This run uses the ASAP7 PDK with modified .lib files. The gates' delay, capacitance and power values were changed, so the results differ from those of the original ASAP7. The other PDK files (.lef, .gds, wire RC) are unchanged.

### src/rtl/idelay_tap_arbiter_if.sv
// Request/ack and IDELAY control bundle between the tap-step requesters and the arbiter.
// slave = arbiter side, master = requester/IDELAY side.
interface idelay_tap_arbiter_if #(
  parameter int unsigned NUM_CHAN = 5
);
  logic                    train_req;
  logic [2:0]              train_chan;
  logic                    train_inc;
  logic                    train_ack;
  logic                    ext_req;
  logic [2:0]              ext_chan;
  logic                    ext_inc;
  logic                    ext_ack;
  logic [NUM_CHAN-1:0]     dlyce;
  logic [NUM_CHAN-1:0]     dlyinc;
  logic [5*NUM_CHAN-1:0]   tap_value;
  logic                    busy;
  logic                    cmd_err;

  modport slave (
    input  train_req, train_chan, train_inc,
    input  ext_req, ext_chan, ext_inc,
    output train_ack, ext_ack,
    output dlyce, dlyinc, tap_value, busy, cmd_err
  );

  modport master (
    output train_req, train_chan, train_inc,
    output ext_req, ext_chan, ext_inc,
    input  train_ack, ext_ack,
    input  dlyce, dlyinc, tap_value, busy, cmd_err
  );
endinterface

### src/rtl/idelay_tap_arbiter.sv
// Round-robin arbiter stepping per-channel IDELAY taps; CE one cycle after grant, then SETTLE_CYC idle.
// Requests are held until ack and sampled only in IDLE; out-of-range steps are acked with cmd_err.
module idelay_tap_arbiter #(
  parameter int unsigned NUM_CHAN   = 5,
  parameter int unsigned SETTLE_CYC = 8,
  parameter int unsigned TAP_MAX    = 31
) (
  input  logic                  clkdiv,
  input  logic                  rst,
  idelay_tap_arbiter_if.slave   bus
);

  typedef enum logic [1:0] {
    IDLE   = 2'd0,
    ISSUE  = 2'd1,
    SETTLE = 2'd2,
    REJECT = 2'd3
  } state_t;

  state_t                    state_q, state_d;
  logic [2:0]                chan_q, chan_d;
  logic                      inc_q, inc_d;
  logic                      who_ext_q, who_ext_d;
  logic                      last_ext_q, last_ext_d;
  logic [7:0]                cnt_q, cnt_d;
  logic [NUM_CHAN-1:0][4:0]  tap_q, tap_d;

  logic                      any_req;
  logic                      grant_ext;
  logic [2:0]                req_chan;
  logic                      req_inc;
  logic [4:0]                req_tap;
  logic                      req_bad;

  logic [NUM_CHAN-1:0]       dlyce_o;
  logic [NUM_CHAN-1:0]       dlyinc_o;
  logic                      train_ack_o;
  logic                      ext_ack_o;
  logic                      cmd_err_o;

  // Tie goes to whichever requester was not granted last.
  always_comb begin
    any_req   = bus.train_req | bus.ext_req;
    grant_ext = bus.ext_req & (~bus.train_req | ~last_ext_q);
    req_chan  = grant_ext ? bus.ext_chan : bus.train_chan;
    req_inc   = grant_ext ? bus.ext_inc  : bus.train_inc;
    req_tap   = '0;
    for (int i = 0; i < NUM_CHAN; i++) begin
      if (req_chan == 3'(i)) req_tap = tap_q[i];
    end
    req_bad = ({29'd0, req_chan} >= NUM_CHAN) ||
              ( req_inc && (req_tap == 5'(TAP_MAX))) ||
              (!req_inc && (req_tap == 5'd0));
  end

  always_comb begin
    state_d     = state_q;
    chan_d      = chan_q;
    inc_d       = inc_q;
    who_ext_d   = who_ext_q;
    last_ext_d  = last_ext_q;
    cnt_d       = cnt_q;
    tap_d       = tap_q;
    dlyce_o     = '0;
    dlyinc_o    = '0;
    train_ack_o = 1'b0;
    ext_ack_o   = 1'b0;
    cmd_err_o   = 1'b0;

    unique case (state_q)
      IDLE: begin
        if (any_req) begin
          chan_d     = req_chan;
          inc_d      = req_inc;
          who_ext_d  = grant_ext;
          last_ext_d = grant_ext;
          state_d    = req_bad ? REJECT : ISSUE;
        end
      end

      ISSUE: begin
        // Channel range and tap limits were validated at grant.
        for (int i = 0; i < NUM_CHAN; i++) begin
          if (chan_q == 3'(i)) begin
            dlyce_o[i]  = 1'b1;
            dlyinc_o[i] = inc_q;
            tap_d[i]    = inc_q ? (tap_q[i] + 5'd1) : (tap_q[i] - 5'd1);
          end
        end
        train_ack_o = ~who_ext_q;
        ext_ack_o   = who_ext_q;
        cnt_d       = 8'(SETTLE_CYC);
        state_d     = SETTLE;
      end

      SETTLE: begin
        if (cnt_q <= 8'd1) begin
          cnt_d   = '0;
          state_d = IDLE;
        end else begin
          cnt_d = cnt_q - 8'd1;
        end
      end

      REJECT: begin
        train_ack_o = ~who_ext_q;
        ext_ack_o   = who_ext_q;
        cmd_err_o   = 1'b1;
        state_d     = IDLE;
      end

      default: state_d = IDLE;
    endcase
  end

  always_ff @(posedge clkdiv or posedge rst) begin
    if (rst) begin
      state_q    <= IDLE;
      chan_q     <= '0;
      inc_q      <= 1'b0;
      who_ext_q  <= 1'b0;
      last_ext_q <= 1'b1;
      cnt_q      <= '0;
      tap_q      <= '0;
    end else begin
      state_q    <= state_d;
      chan_q     <= chan_d;
      inc_q      <= inc_d;
      who_ext_q  <= who_ext_d;
      last_ext_q <= last_ext_d;
      cnt_q      <= cnt_d;
      tap_q      <= tap_d;
    end
  end

  assign bus.dlyce     = dlyce_o;
  assign bus.dlyinc    = dlyinc_o;
  assign bus.train_ack = train_ack_o;
  assign bus.ext_ack   = ext_ack_o;
  assign bus.cmd_err   = cmd_err_o;
  assign bus.busy      = (state_q != IDLE);
  assign bus.tap_value = tap_q;

endmodule

### src/flat_wrapper.sv
// flat-port wrapper written by rule: the top's interface ports become plain ports
module idelay_tap_arbiter_flat 
#(
  parameter int unsigned NUM_CHAN   = 5,
  parameter int unsigned SETTLE_CYC = 8,
  parameter int unsigned TAP_MAX    = 31
)
  (clkdiv, rst, bus_train_req, bus_train_chan, bus_train_inc, bus_ext_req, bus_ext_chan, bus_ext_inc, bus_train_ack, bus_ext_ack, bus_dlyce, bus_dlyinc, bus_tap_value, bus_busy, bus_cmd_err);
  idelay_tap_arbiter_if #(.NUM_CHAN(NUM_CHAN)) bus_i ();
  input  logic clkdiv;
  input  logic rst;
  input wire logic [$bits(bus_i.train_req)-1:0] bus_train_req;
  input wire logic [$bits(bus_i.train_chan)-1:0] bus_train_chan;
  input wire logic [$bits(bus_i.train_inc)-1:0] bus_train_inc;
  input wire logic [$bits(bus_i.ext_req)-1:0] bus_ext_req;
  input wire logic [$bits(bus_i.ext_chan)-1:0] bus_ext_chan;
  input wire logic [$bits(bus_i.ext_inc)-1:0] bus_ext_inc;
  output wire logic [$bits(bus_i.train_ack)-1:0] bus_train_ack;
  output wire logic [$bits(bus_i.ext_ack)-1:0] bus_ext_ack;
  output wire logic [$bits(bus_i.dlyce)-1:0] bus_dlyce;
  output wire logic [$bits(bus_i.dlyinc)-1:0] bus_dlyinc;
  output wire logic [$bits(bus_i.tap_value)-1:0] bus_tap_value;
  output wire logic [$bits(bus_i.busy)-1:0] bus_busy;
  output wire logic [$bits(bus_i.cmd_err)-1:0] bus_cmd_err;
  assign bus_i.train_req = bus_train_req;
  assign bus_i.train_chan = bus_train_chan;
  assign bus_i.train_inc = bus_train_inc;
  assign bus_i.ext_req = bus_ext_req;
  assign bus_i.ext_chan = bus_ext_chan;
  assign bus_i.ext_inc = bus_ext_inc;
  assign bus_train_ack = bus_i.train_ack;
  assign bus_ext_ack = bus_i.ext_ack;
  assign bus_dlyce = bus_i.dlyce;
  assign bus_dlyinc = bus_i.dlyinc;
  assign bus_tap_value = bus_i.tap_value;
  assign bus_busy = bus_i.busy;
  assign bus_cmd_err = bus_i.cmd_err;
  idelay_tap_arbiter #(.NUM_CHAN(NUM_CHAN), .SETTLE_CYC(SETTLE_CYC), .TAP_MAX(TAP_MAX)) u_core (.clkdiv(clkdiv), .rst(rst), .bus(bus_i));
endmodule
### config.mk
export PLATFORM = asap7
export DESIGN_NAME = idelay_tap_arbiter_flat
export DESIGN_NICKNAME = d
export VERILOG_FILES = /design/src/rtl/idelay_tap_arbiter_if.sv /design/src/rtl/idelay_tap_arbiter.sv /design/src/flat_wrapper.sv
export SDC_FILE = /design/constraint.sdc
export NUM_CORES = 1
export LEC_CHECK = 0
export ABC_AREA = 1
export ABC_CLOCK_PERIOD_IN_PS = 400
export BUFFER_PORTS_ARGS = -buffer_cell BUFx2_ASAP7_75t_R
export CAP_MARGIN = 20
export CORE_ASPECT_RATIO = 1.2
export CORE_MARGIN = 1.5
export CORE_UTILIZATION = 45
export CORNER = TC
export CTS_CLUSTER_DIAMETER = 30
export DETAILED_ROUTE_END_ITERATION = 12
export GPL_ROUTABILITY_DRIVEN = 0
export GPL_TIMING_DRIVEN = 0
export HOLD_SLACK_MARGIN = 10.0
export PLACE_DENSITY = 0.77
export SETUP_SLACK_MARGIN = 40.0
export SKIP_LAST_GASP = 1
export SLEW_MARGIN = 15
export SYNTH_ARGS = -nofsm -noshare
export SYNTH_HDL_FRONTEND = slang
export SYNTH_SLANG_ARGS = --single-unit
export TC_NLDM_LIB_FILES = /design/modified/asap7sc7p5t_AO_RVT_TT_nldm_211120.lib /design/modified/asap7sc7p5t_INVBUF_RVT_TT_nldm_220122.lib /design/modified/asap7sc7p5t_OA_RVT_TT_nldm_211120.lib /design/modified/asap7sc7p5t_SIMPLE_RVT_TT_nldm_211120.lib /design/modified/asap7sc7p5t_SEQ_RVT_TT_nldm_220123.lib
### constraint.sdc
# times in ps, capacitances in fF
create_clock -name clkdiv -period 400 [get_ports clkdiv]
set_input_delay 80 -clock clkdiv [delete_from_list [all_inputs] [get_ports clkdiv]]
set_output_delay 80 -clock clkdiv [all_outputs]
set_load 10 [all_outputs]
### asap7_excerpts/config.mk
# Some lines of asap7/config.mk
# The design's config.mk overrides what is set with ?=.
export DONT_USE_CELLS          = *x1p*_ASAP7* *xp*_ASAP7*
export DONT_USE_CELLS          += SDF* ICG*
export IO_PLACER_H             ?= M4
export IO_PLACER_V             ?= M5
export PLACE_DENSITY ?= 0.60
export MIN_ROUTING_LAYER       ?= M2
export MIN_CLK_ROUTING_LAYER   ?= M4
export MAX_ROUTING_LAYER       ?= M7
### asap7_excerpts/tech.lef
# Some lines of asap7/lef/asap7_tech_1x_201209.lef
LAYER M2
  TYPE ROUTING ;
  DIRECTION HORIZONTAL ;
  WIDTH 0.018 ;
  PITCH 0.045 0.036 ;
END M2
LAYER M3
  TYPE ROUTING ;
  DIRECTION VERTICAL ;
  PITCH 0.036 ;
  WIDTH 0.018 ;
END M3
LAYER M4
  TYPE ROUTING ;
  DIRECTION HORIZONTAL ;
  PITCH 0.048 ;
  WIDTH 0.024 ;
END M4
LAYER M5
  TYPE ROUTING ;
  DIRECTION VERTICAL ;
  PITCH 0.048 ;
  WIDTH 0.024 ;
END M5
LAYER M6
  TYPE ROUTING ;
  DIRECTION HORIZONTAL ;
  PITCH 0.064 ;
  WIDTH 0.032 ;
END M6
LAYER M7
  TYPE ROUTING ;
  DIRECTION VERTICAL ;
  PITCH 0.064 ;
  WIDTH 0.032 ;
  TYPE ROUTING ;
  DIRECTION VERTICAL ;
END M7
# Some lines of asap7/lef/asap7sc7p5t_28_R_1x_220121a.lef
SITE asap7sc7p5t
  CLASS CORE ;
  SIZE 0.054 BY 0.270 ;
END asap7sc7p5t
### asap7_excerpts/setRC.tcl
# Some lines of asap7/setRC.tcl
# kohm/um and fF/um, for estimates until the routed wires are extracted.
set_layer_rc -layer M2 -resistance 4.62311E-02 -capacitance 1.84542E-01
set_layer_rc -layer M3 -resistance 3.63251E-02 -capacitance 1.53955E-01
set_layer_rc -layer M4 -resistance 2.03083E-02 -capacitance 1.89434E-01
set_layer_rc -layer M5 -resistance 1.93005E-02 -capacitance 1.71593E-01
set_layer_rc -layer M6 -resistance 1.18619E-02 -capacitance 1.76146E-01
set_layer_rc -layer M7 -resistance 1.25311E-02 -capacitance 1.47030E-01
set_wire_rc -signal -resistance 3.23151E-02 -capacitance 1.73323E-01
set_wire_rc -clock -resistance 5.13971E-02 -capacitance 1.44549E-01
### asap7_excerpts/modified/cells.lib
/* Modified .lib (not the original ASAP7 values) */
/* Excerpt of the modified library that the flow read. It holds, for a selection of cell families,
   the type with the most total area after synthesis of the first run. It also covers part of the
   worst setup path after layout of the first run. Delay tables are given for some arcs of that
   path, cut to the rows and columns near its slews and loads. The other tables are samples, cut to
   their first index points. All files have the units and conditions of the first. Other cells,
   attributes and tables are omitted. */
/* /design/modified/asap7sc7p5t_AO_RVT_TT_nldm_211120.lib (modified) */
library (asap7sc7p5t_AO_RVT_TT_nldm_211120) {
  delay_model : table_lookup;
  capacitive_load_unit (1,ff);
  leakage_power_unit : "1pW";
  time_unit : "1ps";
  voltage_unit : "1V";
  nom_voltage : 0.7;
  lu_table_template (delay_template_7x7_x1) {
    variable_1 : input_net_transition;
    variable_2 : total_output_net_capacitance;
  }
  cell (AO21x1_ASAP7_75t_R) {
    area : 0.08748;
    leakage_power () {
      value : 121.333;
    }
    pin (Y) {
      direction : output;
      function : "(A1 * A2) + (B)";
      timing () {
        related_pin : "A1";
        timing_sense : positive_unate;
        timing_type : combinational;
        cell_rise (delay_template_7x7_x1) {
          index_1 ("5, 10");
          index_2 ("0.72, 1.44");
          values ( \
            "20.5308, 24.5604", \
            "21.895, 25.9227" \
          );
        }
      }
    }
    pin (A1) {
      direction : input;
      capacitance : 0.366977;
      rise_capacitance : 0.366977;
      fall_capacitance : 0.361336;
    }
    pin (A2) {
      direction : input;
      capacitance : 0.376213;
      rise_capacitance : 0.376213;
      fall_capacitance : 0.375943;
    }
    pin (B) {
      direction : input;
      capacitance : 0.376686;
      rise_capacitance : 0.372577;
      fall_capacitance : 0.376686;
    }
  }
}
/* /design/modified/asap7sc7p5t_INVBUF_RVT_TT_nldm_220122.lib (modified) */
library (asap7sc7p5t_INVBUF_RVT_TT_nldm_211120) {
  lu_table_template (delay_template_7x7_x1) {
    variable_1 : input_net_transition;
    variable_2 : total_output_net_capacitance;
  }
  cell (BUFx2_ASAP7_75t_R) {
    area : 0.0729;
    leakage_power () {
      value : 137.79;
    }
    pin (Y) {
      direction : output;
      function : "A";
    }
    pin (A) {
      direction : input;
      capacitance : 0.486194;
      rise_capacitance : 0.486194;
      fall_capacitance : 0.486149;
    }
  }
  cell (BUFx6f_ASAP7_75t_R) {
    area : 0.1458;
    pin (Y) {
      direction : output;
      function : "A";
      timing () {
        related_pin : "A";
        timing_sense : positive_unate;
        timing_type : combinational;
        cell_fall (delay_template_7x7_x1) {
          index_1 ("10, 20, 40, 80");
          index_2 ("2.88, 5.76, 11.52");
          values ( \
            "16.2709, 18.3413, 21.8073", \
            "19.5596, 21.6006, 25.067", \
            "25.0918, 27.2341, 30.8209", \
            "32.7322, 35.0642, 38.8007" \
          );
        }
      }
    }
    pin (A) {
      direction : input;
      capacitance : 1.09461;
      rise_capacitance : 1.09354;
      fall_capacitance : 1.09461;
    }
  }
  cell (INVx1_ASAP7_75t_R) {
    area : 0.04374;
    leakage_power () {
      value : 81.8541;
    }
    pin (Y) {
      direction : output;
      function : "!A";
    }
    pin (A) {
      direction : input;
      capacitance : 0.607529;
      rise_capacitance : 0.607529;
      fall_capacitance : 0.607254;
    }
  }
  cell (INVx3_ASAP7_75t_R) {
    area : 0.0729;
    pin (Y) {
      direction : output;
      function : "!A";
      timing () {
        related_pin : "A";
        timing_sense : negative_unate;
        timing_type : combinational;
        cell_fall (delay_template_7x7_x1) {
          index_1 ("10, 20, 40");
          index_2 ("1.44, 2.88");
          values ( \
            "5.85186, 7.59452", \
            "7.63132, 9.9989", \
            "9.92046, 13.2151" \
          );
        }
      }
    }
    pin (A) {
      direction : input;
      capacitance : 1.73152;
      rise_capacitance : 1.73043;
      fall_capacitance : 1.73152;
    }
  }
}
/* /design/modified/asap7sc7p5t_OA_RVT_TT_nldm_211120.lib (modified) */
library (asap7sc7p5t_OA_RVT_TT_nldm_211120) {
  lu_table_template (delay_template_7x7_x1) {
    variable_1 : input_net_transition;
    variable_2 : total_output_net_capacitance;
  }
  cell (OAI21x1_ASAP7_75t_R) {
    area : 0.11664;
    leakage_power () {
      value : 222.735;
    }
    pin (Y) {
      direction : output;
      function : "(!A1 * !A2) + (!B)";
      timing () {
        related_pin : "A1";
        timing_sense : negative_unate;
        timing_type : combinational;
        cell_rise (delay_template_7x7_x1) {
          index_1 ("5, 10");
          index_2 ("0.72, 1.44, 2.88");
          values ( \
            "11.8813, 15.1586, 21.6628", \
            "13.6259, 16.936, 23.4813" \
          );
        }
      }
    }
    pin (A1) {
      direction : input;
      capacitance : 1.12352;
      rise_capacitance : 1.12352;
      fall_capacitance : 1.10802;
    }
    pin (A2) {
      direction : input;
      capacitance : 0.962022;
      rise_capacitance : 0.962022;
      fall_capacitance : 0.961946;
    }
    pin (B) {
      direction : input;
      capacitance : 1.2632;
      rise_capacitance : 1.26104;
      fall_capacitance : 1.2632;
    }
  }
}
/* /design/modified/asap7sc7p5t_SIMPLE_RVT_TT_nldm_211120.lib (modified) */
library (asap7sc7p5t_SIMPLE_RVT_TT_nldm_211120) {
  lu_table_template (delay_template_7x7_x1) {
    variable_1 : input_net_transition;
    variable_2 : total_output_net_capacitance;
  }
  power_lut_template (power_template_7x7_x1) {
    variable_1 : input_transition_time;
    variable_2 : total_output_net_capacitance;
  }
  cell (AND3x1_ASAP7_75t_R) {
    area : 0.08748;
    leakage_power () {
      value : 169.277;
    }
    pin (Y) {
      direction : output;
      function : "(A * B * C)";
      timing () {
        related_pin : "C";
        timing_sense : positive_unate;
        timing_type : combinational;
        cell_rise (delay_template_7x7_x1) {
          index_1 ("5, 10, 20");
          index_2 ("1.44, 2.88, 5.76");
          values ( \
            "37.5999, 46.5921, 63.0004", \
            "38.9571, 47.938, 64.3599", \
            "41.3779, 50.3372, 66.7503" \
          );
        }
      }
    }
    pin (A) {
      direction : input;
      capacitance : 0.560267;
      rise_capacitance : 0.559647;
      fall_capacitance : 0.560267;
    }
    pin (B) {
      direction : input;
      capacitance : 0.525364;
      rise_capacitance : 0.525364;
      fall_capacitance : 0.514046;
    }
    pin (C) {
      direction : input;
      capacitance : 0.524675;
      rise_capacitance : 0.524675;
      fall_capacitance : 0.512313;
    }
  }
  cell (FAx1_ASAP7_75t_R) {
    area : 0.20412;
    leakage_power () {
      value : 432.866;
    }
    pin (CON) {
      direction : output;
      function : "(!A * !B) + (!A * !CI) + (!B * !CI)";
      timing () {
        related_pin : "A";
        timing_sense : negative_unate;
        timing_type : combinational;
        cell_rise (delay_template_7x7_x1) {
          index_1 ("5, 10");
          index_2 ("0.72, 1.44");
          values ( \
            "23.1209, 29.9033", \
            "25.0468, 31.8939" \
          );
        }
      }
    }
    pin (SN) {
      direction : output;
      function : "(A * B * !CI) + (A * !B * CI) + (!A * B * CI) + (!A * !B * !CI)";
    }
    pin (A) {
      direction : input;
      capacitance : 1.20579;
      rise_capacitance : 1.20337;
      fall_capacitance : 1.20579;
    }
    pin (B) {
      direction : input;
      capacitance : 1.31783;
      rise_capacitance : 1.31727;
      fall_capacitance : 1.31783;
    }
    pin (CI) {
      direction : input;
      capacitance : 0.986344;
      rise_capacitance : 0.984918;
      fall_capacitance : 0.986344;
    }
  }
  cell (NAND2x1_ASAP7_75t_R) {
    area : 0.08748;
    leakage_power () {
      value : 165.136;
    }
    pin (Y) {
      direction : output;
      function : "(!A) + (!B)";
    }
    pin (A) {
      direction : input;
      capacitance : 0.861459;
      rise_capacitance : 0.861459;
      fall_capacitance : 0.829955;
    }
    pin (B) {
      direction : input;
      capacitance : 0.861588;
      rise_capacitance : 0.860293;
      fall_capacitance : 0.861588;
    }
  }
  cell (NAND2x2_ASAP7_75t_R) {
    area : 0.1458;
    pin (Y) {
      direction : output;
      function : "(!A) + (!B)";
      timing () {
        related_pin : "B";
        timing_sense : negative_unate;
        timing_type : combinational;
        cell_fall (delay_template_7x7_x1) {
          index_1 ("10, 20, 40");
          index_2 ("1.44, 2.88");
          values ( \
            "8.52855, 10.7833", \
            "10.6777, 13.6728", \
            "13.4331, 17.5783" \
          );
        }
      }
    }
    pin (A) {
      direction : input;
      capacitance : 1.67218;
      rise_capacitance : 1.67218;
      fall_capacitance : 1.60736;
    }
    pin (B) {
      direction : input;
      capacitance : 1.77438;
      rise_capacitance : 1.77318;
      fall_capacitance : 1.77438;
    }
  }
  cell (NOR2x1_ASAP7_75t_R) {
    area : 0.08748;
    leakage_power () {
      value : 105.04;
    }
    pin (Y) {
      direction : output;
      function : "(!A * !B)";
      internal_power () {
        related_pin : "B";
        rise_power (power_template_7x7_x1) {
          index_1 ("5, 10, 20");
          index_2 ("0.72, 1.44");
          values ( \
            "0.166499, 0.169762", \
            "0.16122, 0.166241", \
            "0.157596, 0.160271" \
          );
        }
      }
    }
    pin (A) {
      direction : input;
      capacitance : 0.670911;
      rise_capacitance : 0.645708;
      fall_capacitance : 0.670911;
    }
    pin (B) {
      direction : input;
      capacitance : 0.681511;
      rise_capacitance : 0.681511;
      fall_capacitance : 0.679856;
    }
  }
  cell (NOR2x2_ASAP7_75t_R) {
    area : 0.1458;
    pin (Y) {
      direction : output;
      function : "(!A * !B)";
      timing () {
        related_pin : "B";
        timing_sense : negative_unate;
        timing_type : combinational;
        cell_rise (delay_template_7x7_x1) {
          index_1 ("5, 10, 20");
          index_2 ("1.44, 2.88, 5.76");
          values ( \
            "11.1835, 15.0759, 22.7958", \
            "13.2539, 17.2504, 24.9905", \
            "16.6538, 21.4534, 29.1955" \
          );
        }
      }
    }
    pin (A) {
      direction : input;
      capacitance : 1.29363;
      rise_capacitance : 1.24797;
      fall_capacitance : 1.29363;
    }
    pin (B) {
      direction : input;
      capacitance : 1.37406;
      rise_capacitance : 1.37406;
      fall_capacitance : 1.36916;
    }
  }
  cell (OR3x1_ASAP7_75t_R) {
    area : 0.08748;
    leakage_power () {
      value : 129.41;
    }
    pin (Y) {
      direction : output;
      function : "(A) + (B) + (C)";
      timing () {
        related_pin : "A";
        timing_sense : positive_unate;
        timing_type : combinational;
        cell_rise (delay_template_7x7_x1) {
          index_1 ("5, 10");
          index_2 ("0.72, 1.44, 2.88");
          values ( \
            "17.6953, 21.7654, 29.5003", \
            "19.9239, 23.9864, 31.7335" \
          );
        }
      }
    }
    pin (A) {
      direction : input;
      capacitance : 0.425886;
      rise_capacitance : 0.425886;
      fall_capacitance : 0.424377;
    }
    pin (B) {
      direction : input;
      capacitance : 0.398205;
      rise_capacitance : 0.390055;
      fall_capacitance : 0.398205;
    }
    pin (C) {
      direction : input;
      capacitance : 0.398411;
      rise_capacitance : 0.389501;
      fall_capacitance : 0.398411;
    }
  }
  cell (TIEHIx1_ASAP7_75t_R) {
    area : 0.04374;
    leakage_power () {
      value : 1.16619;
    }
    pin (H) {
      direction : output;
      function : "1";
    }
  }
  cell (XOR2x2_ASAP7_75t_R) {
    area : 0.16038;
    leakage_power () {
      value : 418.766;
    }
    pin (Y) {
      direction : output;
      function : "(A * !B) + (!A * B)";
      timing () {
        related_pin : "A";
        timing_sense : positive_unate;
        timing_type : combinational;
        when : "!B";
        cell_rise (delay_template_7x7_x1) {
          index_1 ("5, 10, 20");
          index_2 ("1.44, 2.88, 5.76");
          values ( \
            "28.6687, 33.5308, 41.8636", \
            "30.17, 35.0287, 43.3614", \
            "32.9537, 37.7898, 46.0934" \
          );
        }
      }
      internal_power () {
        related_pin : "B";
        when : "!A";
        rise_power (power_template_7x7_x1) {
          index_1 ("5, 10");
          index_2 ("1.44, 2.88");
          values ( \
            "0.209943, 0.216508", \
            "0.206971, 0.2139" \
          );
        }
      }
    }
    pin (A) {
      direction : input;
      capacitance : 0.84717;
      rise_capacitance : 0.772015;
      fall_capacitance : 0.84717;
    }
    pin (B) {
      direction : input;
      capacitance : 0.894269;
      rise_capacitance : 0.894269;
      fall_capacitance : 0.88719;
    }
  }
}
/* /design/modified/asap7sc7p5t_SEQ_RVT_TT_nldm_220123.lib (modified) */
library (asap7sc7p5t_SEQ_RVT_TT_nldm_220123) {
  lu_table_template (delay_template_7x7) {
    variable_1 : input_net_transition;
    variable_2 : total_output_net_capacitance;
  }
  power_lut_template (passive_power_template_7x1) {
    variable_1 : input_transition_time;
  }
  cell (DFFASRHQNx1_ASAP7_75t_R) {
    area : 0.37908;
    leakage_power () {
      value : 297.212;
    }
    pin (QN) {
      direction : output;
      function : "IQN";
      timing () {
        related_pin : "CLK";
        timing_sense : non_unate;
        timing_type : rising_edge;
        cell_fall (delay_template_7x7) {
          index_1 ("10, 20, 40, 80");
          index_2 ("0.72, 1.44");
          values ( \
            "57.2695, 63.4494", \
            "60.8283, 67.0099", \
            "66.8258, 73.0148", \
            "75.5166, 81.7261" \
          );
        }
      }
    }
    pin (CLK) {
      direction : input;
      capacitance : 0.435125;
      rise_capacitance : 0.435125;
      fall_capacitance : 0.43343;
      internal_power () {
        when : "(!D * !RESETN * !SETN * !QN)";
        rise_power (passive_power_template_7x1) {
          index_1 ("5, 10, 20");
          values ( \
            "0.245653, 0.242979, 0.23849" \
          );
        }
      }
    }
    pin (D) {
      direction : input;
      capacitance : 0.527978;
      rise_capacitance : 0.527978;
      fall_capacitance : 0.52523;
    }
    pin (RESETN) {
      direction : input;
      capacitance : 0.695403;
      rise_capacitance : 0.695403;
      fall_capacitance : 0.693085;
    }
    pin (SETN) {
      direction : input;
      capacitance : 1.01468;
      rise_capacitance : 1.01261;
      fall_capacitance : 1.01468;
    }
    ff (IQN,IQNN) {
      clear : "!SETN";
      clocked_on : "CLK";
      next_state : "!D";
      preset : "!RESETN";
    }
  }
}
Results with the modified .lib:
* Use of the excerpt's cells after synthesis of the first run
Cells by type:
- DFFASRHQNx1 | count 41, area of all instances 15.542 um^2
- NOR2x1 | count 49, area of all instances 4.287 um^2
- XOR2x2 | count 22, area of all instances 3.528 um^2
- INVx1 | count 69, area of all instances 3.018 um^2
- NAND2x1 | count 34, area of all instances 2.974 um^2
- AO21x1 | count 26, area of all instances 2.274 um^2
- BUFx2 | count 25, area of all instances 1.822 um^2
- FAx1 | count 6, area of all instances 1.225 um^2
- NAND2x2 | count 7, area of all instances 1.021 um^2
- AND3x1 | count 10, area of all instances 0.875 um^2
- NOR2x2 | count 6, area of all instances 0.875 um^2
- OR3x1 | count 9, area of all instances 0.787 um^2
- OAI21x1 | count 4, area of all instances 0.467 um^2
- TIEHIx1 | count 1, area of all instances 0.044 um^2
- types not in the excerpt (17) | count 53, area of all instances 7.028 um^2
- all cells | count 362, area of all instances 45.767 um^2

* Slew, load and delay along the final worst setup path of the first run
With extracted wires. A load is pins plus wire; the timer also models wire resistance, so a delay can differ from the table's value at that load.
Launch: path type reg2out, launch clock arrival 52.6 ps
Arcs:
- DFFASRHQNx1 | pins CLK to QN, transitions rise to fall, wire delay to the input 0.0 ps, input transition 23.9 ps, load 1.17 fF, cell delay 65.8 ps, output arrival 118.4 ps
- BUFx6f | pins A to Y, transitions fall to fall, wire delay to the input 0.1 ps, input transition 26.5 ps, load 2.28 fF, cell delay 20.9 ps, output arrival 139.4 ps
- NOR2x2 | pins B to Y, transitions fall to rise, wire delay to the input 0.2 ps, input transition 7.1 ps, load 2.97 fF, cell delay 16.1 ps, output arrival 155.7 ps
- NAND2x2 | pins B to Y, transitions rise to fall, wire delay to the input 0.2 ps, input transition 24.2 ps, load 2.29 fF, cell delay 13.1 ps, output arrival 169.0 ps
- INVx2 | pins A to Y, transitions fall to rise, wire delay to the input 0.2 ps, input transition 15.6 ps, load 2.12 fF, cell delay 10.4 ps, output arrival 179.5 ps
- AND3x1 | pins C to Y, transitions rise to rise, wire delay to the input 0.1 ps, input transition 12.3 ps, load 1.55 fF, cell delay 40.1 ps, output arrival 219.8 ps
- BUFx3 | pins A to Y, transitions rise to rise, wire delay to the input 0.3 ps, input transition 27.8 ps, load 3.27 fF, cell delay 23.2 ps, output arrival 243.3 ps
- INVx3 | pins A to Y, transitions rise to fall, wire delay to the input 0.4 ps, input transition 13.5 ps, load 2.28 fF, cell delay 7.6 ps, output arrival 251.3 ps
- NOR2x2 | pins B to Y, transitions fall to rise, wire delay to the input 0.1 ps, input transition 8.1 ps, load 1.26 fF, cell delay 11.9 ps, output arrival 263.4 ps
- BUFx6f | pins A to Y, transitions rise to rise, wire delay to the input 0.1 ps, input transition 20.0 ps, load 10.21 fF, cell delay 22.8 ps, output arrival 286.3 ps
At the end point: arrival time 287.4 ps, data required time 320.0 ps, path slack 32.6 ps

Results with the modified .lib:
==> key figures, run 1 <==
Floorplanning
  • DIE AREA: 171.5 µm²
  • # rows: 40
  • Die Wd: 12.21 µm
  • Starting density of the core: 0.4616
  • Die height: 14.05 µm
  • Core area: 99.14 µm²
  • I/O pin count: 51

Route
  • Drt drc: 0
  • Drt pass-1 iters: 3
  • Drt via density: 5.814
  • Post-route ant nets: 0
  • DR iter-0 viols: 86
  • DRT Wirelength: 927 µm
  • DR WL/cell: 1.596 µm
  • Total number of vias: 3378

Power
  • P_leak: 58.97 nW
  • Power density cells: 15120 nW/µm²
  • Peak supply drop: 4.628 mV

Finish
  • Filler cell count: 520
  • Area growth, synth to finish: 31.92%
  • Storage cell area: 15.54 µm²
  • Post-layout net count: 518
  • Share of cells above drive strength 1: 0.3932
  • Multi-input logic area: 25.88 µm²
  • # diodes: 0
  • Commonest non-fill, non-tap cell in the layout: BUFx2
  • Fin cells: 581
  • Most frequent cells in the layout: 62 x BUFx2, 60 x INVx1, 43 x NOR2x1

Global route
  • Largest net degree at the start of global routing: 42
  • Global Route Usage Sum: 0.06757
  • GRT overflow: 0
  • First-pass GRT wire length: 1508 µm
  • Number of global-route vias before repair: 3174

Timing
  • Unrepaired setup endpoints after global routing: true
  • Worst Tran Pin Value: 160.7 ps
  • Crit path time final: 367.4 ps
  • Fin. max-slew vios: 0
  • Final worst slack: 32.62 ps
  • Peak Freq: 2722 MHz
  • Slew HR: 0.4978
  • Skew final: 3.372 ps
  • Final setup fails: 0
  • Fin. Hold Viols: 0
  • Post-route clock period utilization: 0.9185

Clocking
  • Clock insertion delay at the later pin of the skew report: 53 ps
  • TritonCTS clock tree: built
  • Number of CTS-inserted buffers: 5
  • CTS sink cnt: 41
  • CTS clk-pin slew, worst paths: 24 ps
  • Htree depth: 2
  • Root Buffer: BUFx4
  • Worst-case clock buffer depth: 2
  • Hold Buf Count CTS: 0

Synth
  • Syn_area_per_cell: 0.1264 µm²
  • Sequential share of the synthesized area: 0.3396
  • Number of distinct library cells after synthesis: 31
  • Synthesized flop and latch total: 41
  • Top cell type's share of synthesized area: 0.3396
  • Most used DFF post-synth: DFFASRHQNx1
  • Main area contributors after synthesis: DFFASRHQNx1 34%, NOR2x1 9.4%, XOR2x2 7.7%
  • Fraction of registers with async set/reset: 1.000
  • Yosys top cell by area: DFFASRHQNx1
  • Mapped cell area: 45.77 µm²
  • Post-Syn Instances: 362
  • Ys Warns: 1

Setup path
  • Largest fanout on the critical path: 3
  • R2R Path Start: u_core.last_ext_q
  • Crit Path Class: reg2out
  • R2R depth: 16
  • Critical Path Start Type: register
  • CP arrival: 287 ps
  • Req. time, crit path: 320 ps
  • Critical Path Sink: bus_dlyinc[3]
  • CP Launch Point: u_core.state_q[0]
  • Crit path capture type: primary output
  • R2R Path End: u_core.state_q[1]
  • FF-to-FF setup slack: 36 ps

Placement
  • Port Buffer Count: 50
  • Setup slack at placement: -38.60 ps
  • HPWL after DPL: 698.6 µm
  • Placed insts: 532

Run
  • Max cap viols: 0

Min path
  • Worst hold path class: in2async

Status
  • Outcome: completed
where the power goes:
group | switching, mW | internal [mW]
clock network | 0.0428 | 0.0156
registers | 0.0525 | 0.174
logic | 0.405 | 0.223
timing repair:
item	in CTS	in global routing
setup buffers	25	16
pin swaps	18	20
gates resized for setup	35	15
cloned	0	0
setup endpoints to repair	11	10
flip-flops by register name, summed over array words and instances (netlist names):
| signal | flops |
|---|---|
| u_core.state_q | 2 |
| u_core.chan_q | 3 |
| u_core.last_ext_q | 1 |
| u_core.cnt_q | 8 |
| u_core.bus.tap_value | 25 |
| u_core.who_ext_q | 1 |
| u_core.inc_q | 1 |
worst max-delay path, cell delays in order, from the launching register on:
cell         delay [ps]
DFFASRHQNx1          66
BUFx6f               21
NOR2x2               16
NAND2x2              13
INVx2                10
AND3x1               40
BUFx3                23
INVx3                 8
NOR2x2               12
BUFx6f               23
how the worst min path moves through the flow:
stage,start,end,slack (ps),cells after the start
4_1_cts,rst,u_core.bus.tap_value[4],57,2
3_3_place_gp,u_core.bus.tap_value[7],u_core.bus.tap_value[7],69,1
6_report,rst,u_core.bus.tap_value[4],54,2
3_5_place_dp,u_core.bus.tap_value[7],u_core.bus.tap_value[7],71,1
5_1_grt,rst,u_core.bus.tap_value[4],57,2
2_1_floorplan,u_core.bus.tap_value[7],u_core.bus.tap_value[7],68,1
metrics by stage:
stage / setup TNS, ps / cell area (µm²) / power [mW] / util / hold slack (ps)
floorplan: 0 / 47.88 / 0.7381 / - / 67.81
global placement: -34.67 / 53.86 / 0.8107 / 0.5432 / 69.32
detailed placement: -38.60 / 53.87 / 0.8185 / 0.5434 / 70.81
CTS: 0 / 58.09 / 0.9030 / 0.5859 / 56.85
global route: 0 / 60.38 / 0.9546 / 0.6090 / 57.42
finish: 0 / 60.38 / 0.9128 / 0.6090 / 54.05
per-layer routing:
layer	vias to the layer above	global-route usage	wire length, µm
M1	1322	-	-
M2	1848	0.1373	323
M3	167	0.1503	497
M4	41	0.02078	78
M5	0	0.01813	28
M6	0	0	0
M7	-	0	0
synth_stat cells, types with 4 or more instances:
master,n
AND2x2,4
AND3x1,10
AO21x1,26
AOI21x1,9
BUFx2,25
DFFASRHQNx1,41
FAx1,6
INVx1,69
NAND2x1,34
NAND2x2,7
NAND3x1,17
NOR2x1,49
NOR2x2,6
OAI21x1,4
OR3x1,9
XOR2x2,22
cells by family after synthesis:
kind of cell               Yosys count  synth area share
and+or+nand+nor                    139            0.3144
buffers and inverters               97            0.1096
AOI/OAI and AO/OA                   55            0.1281
xor gates and xnor gates            23           0.08060
DFF                                 41            0.3396
adders and majority gates            6           0.02676
other                                1         0.0009557
final cells by class:
cell class,instances,share of cell area
clock buffers,5,0.008452
multi-input cells,223,0.4286
clock inverters,3,0.004105
inverters,72,0.05723
tie cells,41,0.02970
flip-flops and latches,41,0.2574
repair buffers,91,0.1437
plain buffers,25,0.03212
well taps,80,0.03864
Note: power is estimated with default switching activity, not from simulation.
==> run 2, diff against run 1 <==
--- a/config.mk
+++ b/config.mk
@@ -10,7 +10,7 @@
 export BUFFER_PORTS_ARGS = -buffer_cell BUFx2_ASAP7_75t_R
 export CAP_MARGIN = 20
 export CORE_ASPECT_RATIO = 1.2
-export CORE_MARGIN = 1.5
+export CORE_MARGIN = 2.5
 export CORE_UTILIZATION = 45
 export CORNER = TC
 export CTS_CLUSTER_DIAMETER = 30
Results with the modified .lib:
==> run 2 against run 1 <==
Die area up 33%; routed wire length up 4.9%; final cell count down 1.0%; critical path depth up 7; via count up 0.18%; clock skew down 0.55 ps; utilization down 0.53 points; worst setup slack better by 2.9 ps; critical path type is now reg2reg; largest cell class unchanged; largest power group unchanged; highest routed layer unchanged.
==> key figures, run 2 (synthesis results as in run 1) <==
Global route
  • GRT overflow: 0 (unchanged)
  • Number of global-route vias before repair: 3168 (was 3174)
  • First-pass GRT wire length: 1555 µm (was 1508 µm)
  • Global Route Usage Sum: 0.05236 (was 0.06757)
  • Largest net degree at the start of global routing: 42 (unchanged)

Power
  • Combinational share of power: 0.690 (was 0.688)
  • Internal power: 408.3 µW (was 412.0 µW)
  • Peak supply drop: 4.424 mV (was 4.628 mV)
  • Switching Fraction: 0.5497 (was 0.5486)
  • NetSw: 498.4 µW (was 500.8 µW)
  • P_leak: 57.37 nW (was 58.97 nW)
  • Sequential Power Share: 0.249 (was 0.248)
  • Power density cells: 15240 nW/µm² (was 15120 nW/µm²)
  • Total power: 906.7 µW (was 912.8 µW)
  • Clk pwr share: 0.061 (was 0.064)

Finish
  • Share of cells above drive strength 1: 0.3838 (was 0.3932)
  • Flip-flop count of the largest register after layout: 25 (unchanged)
  • Most frequent cells in the layout: 63 x BUFx2, 59 x INVx1, 44 x NOR2x1 (was 62 x BUFx2, 60 x INVx1, 43 x NOR2x1)
  • Post-layout net count: 512 (was 518)
  • Commonest non-fill, non-tap cell in the layout: BUFx2 (unchanged)
  • Finished Core Util: 0.6037 (was 0.6090)
  • # diodes: 0 (unchanged)
  • Area growth, synth to finish: 30.01% (was 31.92%)

Floorplanning
  • # rows: 40 (unchanged)
  • Starting density of the core: 0.4644 (was 0.4616)
  • Core area: 98.56 µm² (was 99.14 µm²)
  • I/O pin count: 51 (unchanged)
  • Die Wd: 14.21 µm (was 12.21 µm)
  • Die height: 16.05 µm (was 14.05 µm)
  • DIE AREA: 228.0 µm² (was 171.5 µm²)

Clocking
  • Htree depth: 2 (unchanged)
  • Number of CTS-inserted buffers: 5 (unchanged)
  • CTS sink cnt: 41 (unchanged)
  • TritonCTS clock tree: built (unchanged)
  • Clock insertion delay at the later pin of the skew report: 52 ps (was 53 ps)
  • Hold Buf Count CTS: 0 (unchanged)
  • Root Buffer: BUFx4 (unchanged)
  • CTS clk-pin slew, worst paths: 22 ps (was 24 ps)
  • Worst-case clock buffer depth: 2 (unchanged)

Setup path
  • Critical Path Start Type: register (unchanged)
  • R2R Path Start: u_core.last_ext_q (unchanged)
  • CP Depth: 16 (was 9)
  • Largest fanout on the critical path: 6 (was 3)
  • R2R depth: 16 (unchanged)
  • Critical path cell sequence: INVx1, AOI21x1, BUFx3, NAND2x2, NAND2x2, NOR2x2, BUFx6f, NAND3x2, NAND2x1, NOR2x1, NAND3x1, NOR2x1, AOI21x1, AOI21x1, INVx2, NAND2x2 (was BUFx6f, NOR2x2, NAND2x2, INVx2, AND3x1, BUFx3, INVx3, NOR2x2, BUFx6f)
  • FF-to-FF setup slack: 36 ps (about the same)
  • CP delay by family, top: simple AND/OR/NAND/NOR gates (was buffers and inverters)
  • Crit path capture type: register (was primary output)
  • R2R Path End: u_core.state_q[1] (unchanged)
  • CP bufs+invs: 4 (was 5)
  • Crit Path Class: reg2reg (was reg2out)
  • CP arrival: 399 ps (was 287 ps)
  • CP max stage cell: DFFASRHQNx1 (unchanged)
  • Req. time, crit path: 435 ps (was 320 ps)
  • Max stage delay on crit path: 65 ps (was 66 ps)

Timing
  • Final setup fails: 0 (unchanged)
  • Unrepaired setup endpoints after global routing: true (unchanged)
  • Fin. max-slew vios: 0 (unchanged)
  • Peak Freq: 2744 MHz (was 2722 MHz)
  • Worst Tran Pin Value: 161.7 ps (was 160.7 ps)
  • Fin. Hold Viols: 0 (unchanged)
  • Hold WS: 54.14 ps (was 54.05 ps)
  • Slew HR: 0.4945 (was 0.4978)
  • Crit path time final: 364.5 ps (was 367.4 ps)
  • Skew final: 2.818 ps (was 3.372 ps)
  • Post-route clock period utilization: 0.9112 (was 0.9185)

Status
  • Outcome: completed (unchanged)

Placement
  • Port Buffer Count: 50 (unchanged)
  • HPWL after DPL: 761.5 µm (was 698.6 µm)

Route
  • Post-route ant nets: 0 (unchanged)
  • DRT Wirelength: 972 µm (was 927 µm)
  • DR iter-0 viols: 47 (was 86)
  • Drt via density: 5.885 (was 5.814)
  • Drt drc: 0 (unchanged)
  • Drt pass-1 iters: 4 (was 3)
  • DR WL/cell: 1.690 µm (was 1.596 µm)
  • Total number of vias: 3384 (was 3378)

Run
  • Max cap viols: 0 (unchanged)

Min path
  • Worst hold path class: in2async (unchanged)
==> run 2: worst max-delay path by stage <==
stage / from / end / slack (ps)
floorplan: bus_train_req / u_core.state_q[1] / 23
global route: u_core.last_ext_q / u_core.state_q[1] / 18
CTS: u_core.state_q[0] / bus_dlyinc[1] / 25
finish: u_core.last_ext_q / u_core.state_q[1] / 36
global placement: bus_train_req / u_core.state_q[1] / -32
detailed placement: bus_train_req / u_core.state_q[1] / -37
==> run 2: cell type report <==
type | count | area [µm²]
repair buffers | 85 | 7.815
well taps | 80 | 2.333
multi-input cells | 223 | 25.91
inverters | 72 | 3.455
flip-flops and latches | 41 | 15.54
clock inverters | 3 | 0.2041
fillers | 557 | 39.06
plain buffers | 25 | 1.939
clock buffers | 5 | 0.5103
tie cells | 41 | 1.793
==> run 2: metrics by stage <==
step           area, µm²  worst slack, ps  TNS [ps]  instances
2_1_floorplan      47.88            23.41         0        402
3_3_place_gp       53.86           -32.27    -32.27        532
3_5_place_dp       53.87           -36.93    -36.93        532
4_1_cts            57.87            24.62         0        563
5_1_grt            59.50            17.74         0        575
6_report           59.50            35.51         0        575
==> run 2: timing repair <==
item	in CTS	in global routing
setup buffers	23	12
setup endpoints to repair	11	10
resized for setup	31	12
gates cloned	0	0
pin swaps	23	5
==> run 2: power groups by stage <==
stage / Clock [mW] / Combinational (mW) / Sequential (mW)
3_3_place_gp: 0 / 0.583 / 0.230
3_5_place_dp: 0 / 0.590 / 0.231
4_1_cts: 0.0564 / 0.622 / 0.226
5_1_grt: 0.0598 / 0.659 / 0.230
2_1_floorplan: 0 / 0.515 / 0.223
6_report: 0.0553 / 0.626 / 0.226
==> run 2: layer usage <==
layer  GRT usage  up-vias  routed length (µm)
M1             -     1309                   -
M4       0.02631       39                 114
M5       0.01641        0                  39
M3        0.1125      170                 519
M2       0.09832     1866                 299
M6             0        0                   0
M7             0        -                   0
==> run 3, diff against run 2 <==
==> constraint.sdc (replaced) <==
# times in ps, capacitances in fF
create_clock -name clkdiv -period 400 [get_ports clkdiv]
set_input_delay 80 -clock clkdiv [delete_from_list [all_inputs] [get_ports clkdiv]]
set_output_delay 80 -clock clkdiv [all_outputs]
set_load 1 [all_outputs]
Results with the modified .lib:
==> run 3 against run 2 <==
Register-to-register slack worse by 7 ps; worst setup slack worse by 7.0 ps; first-iteration DRC count up 53%; total power down 16%; clock power up 3%; clock skew about the same; worst hold slack better by 0.38 ps; non-clock buffer count down 2.
==> key figures, run 3 (synthesis results as in run 1) <==
Timing
  • Total negative slack: 0 ps (unchanged)
  • Post-route clock period utilization: 0.9289 (was 0.9112)
  • Slew HR: 0.4828 (was 0.4945)
  • Skew final: 2.774 ps (was 2.818 ps)
  • Crit path time final: 371.5 ps (was 364.5 ps)
  • Final setup fails: 0 (unchanged)
  • Fin. Hold Viols: 0 (unchanged)
  • Fin. max-slew vios: 0 (unchanged)
  • Hold WS: 54.52 ps (was 54.14 ps)
  • Worst Tran Pin Value: 165.5 ps (was 161.7 ps)
  • Peak Freq: 2691 MHz (was 2744 MHz)
  • Unrepaired setup endpoints after global routing: true (unchanged)

Placement
  • HPWL after DPL: 771.9 µm (was 761.5 µm)
  • Port Buffer Count: 50 (unchanged)
  • Placed insts: 532 (unchanged)

Finish
  • Post-layout net count: 510 (was 512)
  • Most frequent cells in the layout: 66 x BUFx2, 60 x INVx1, 46 x NOR2x1 (was 63 x BUFx2, 59 x INVx1, 44 x NOR2x1)
  • Share of cells above drive strength 1: 0.3692 (was 0.3838)
  • Flip-flop count of the largest register after layout: 25 (unchanged)
  • Area growth, synth to finish: 27.52% (was 30.01%)
  • Commonest non-fill, non-tap cell in the layout: BUFx2 (unchanged)
  • Fin cells: 573 (was 575)
  • # diodes: 0 (unchanged)

Setup path
  • CP Launch Point: u_core.last_ext_q (unchanged)
  • Critical path cell sequence: INVx1, AOI21x1, BUFx3, NAND2x1, NAND2x1, NOR2x2, NAND2x2, NOR2x1, AOI211x1, NAND2x1, NOR2x1, AOI21x1, AOI21x1, INVx2, NAND2x2 (was INVx1, AOI21x1, BUFx3, NAND2x2, NAND2x2, NOR2x2, BUFx6f, NAND3x2, NAND2x1, NOR2x1, NAND3x1, NOR2x1, AOI21x1, AOI21x1, INVx2, NAND2x2)
  • Req. time, crit path: 433 ps (was 435 ps)
  • CP arrival: 405 ps (was 399 ps)
  • CP max stage cell: DFFASRHQNx1 (unchanged)
  • Crit Path Class: reg2reg (unchanged)
  • Crit path capture type: register (unchanged)
  • Critical Path Start Type: register (unchanged)
  • R2R depth: 15 (was 16)
  • Max stage delay on crit path: 69 ps (was 65 ps)
  • CP bufs+invs: 3 (was 4)
  • R2R Path Start: u_core.last_ext_q (unchanged)
  • CP delay by family, top: simple AND/OR/NAND/NOR gates (unchanged)
  • Largest fanout on the critical path: 6 (unchanged)
  • CP Depth: 15 (was 16)

Route
  • Post-route ant nets: 0 (unchanged)
  • Total number of vias: 3377 (was 3384)
  • Drt drc: 0 (unchanged)
  • Drt via density: 5.894 (was 5.885)
  • DR iter-0 viols: 72 (was 47)
  • DRT Wirelength: 994 µm (was 972 µm)
  • DR WL/cell: 1.735 µm (was 1.690 µm)
  • Drt pass-1 iters: 3 (was 4)

Floorplanning
  • I/O pin count: 51 (unchanged)
  • # rows: 40 (unchanged)
  • DIE AREA: 228.0 µm² (unchanged)
  • Die height: 16.05 µm (unchanged)
  • Starting density of the core: 0.4644 (unchanged)
  • Core area: 98.56 µm² (unchanged)
  • Die Wd: 14.21 µm (unchanged)

Clocking
  • Root Buffer: BUFx4 (unchanged)
  • CTS sink cnt: 41 (unchanged)
  • Number of CTS-inserted buffers: 5 (unchanged)
  • Worst-case clock buffer depth: 2 (unchanged)
  • Htree depth: 2 (unchanged)
  • CTS clk-pin slew, worst paths: 21 ps (was 22 ps)
  • TritonCTS clock tree: built (unchanged)
  • Clock insertion delay at the later pin of the skew report: 51 ps (was 52 ps)

Global route
  • Largest net degree at the start of global routing: 42 (unchanged)
  • First-pass GRT wire length: 1569 µm (was 1555 µm)
  • Number of global-route vias before repair: 3190 (was 3168)
  • GRT overflow: 0 (unchanged)
  • Global Route Usage Sum: 0.05328 (was 0.05236)

Min path
  • Worst hold path class: in2async (unchanged)

Run
  • Max cap viols: 0 (unchanged)

Power
  • P_leak: 53.83 nW (was 57.37 nW)
  • Power density cells: 13030 nW/µm² (was 15240 nW/µm²)
  • Peak supply drop: 3.666 mV (was 4.424 mV)

Status
  • Outcome: completed (unchanged)
## run 3: per-stage QoR
stage	util	setup slack [ps]	cell area (µm²)	power [mW]
after global routing	0.5922	5.380	58.36	0.8014
after global placement	0.5436	-34.28	53.58	0.6663
final	0.5922	28.46	58.36	0.7607
after CTS	0.5750	25.40	56.67	0.7550
after floorplan	-	25.02	47.60	0.5906
after detailed placement	0.5438	-38.89	53.60	0.6754
## run 3: final cells by class
type	instances	area, µm²
plain buffers	25	1.939
clock buffers	7	0.7436
clock inverters	1	0.05832
fillers	535	40.20
inverters	72	3.455
multi-input cells	223	25.66
flip-flops and latches	41	15.54
well taps	80	2.333
tie cells	41	1.793
repair buffers	83	6.838
## run 3: repair_timing
action / in CTS / in global routing
endpoints found under the setup margin: 11 / 9
pin swaps: 13 / 10
setup buffers: 18 / 15
gates resized for setup: 16 / 15
hold buffers: 0 / 0
endpoints found under the hold margin: 0 / 0
## run 3: worst paths after layout
kind	to	slack, ps
setup / recovery	u_core.state_q[1]	28
hold / removal	u_core.bus.tap_value[20]	55
setup reg to reg	u_core.state_q[1]	28
hold reg to reg	u_core.bus.tap_value[7]	72
max in group asynchronous	u_core.last_ext_q	267
min in group clkdiv	u_core.bus.tap_value[7]	72
## run 3: per-layer routing
metal,vias up,routed length [µm],track usage,part of all wire
M1,1304,-,-,-
M5,0,43,0.01986,0.043
M3,175,543,0.1181,0.55
M6,0,0,0,0
M7,-,0,0,0
M2,1858,313,0.09680,0.31
M4,40,94,0.02207,0.095
## run 3: where the power goes
part,switching (mW),leakage (nW),internal [mW]
clock network,0.0385,0.960,0.0186
registers,0.0533,6.95,0.174
logic,0.262,45.9,0.214
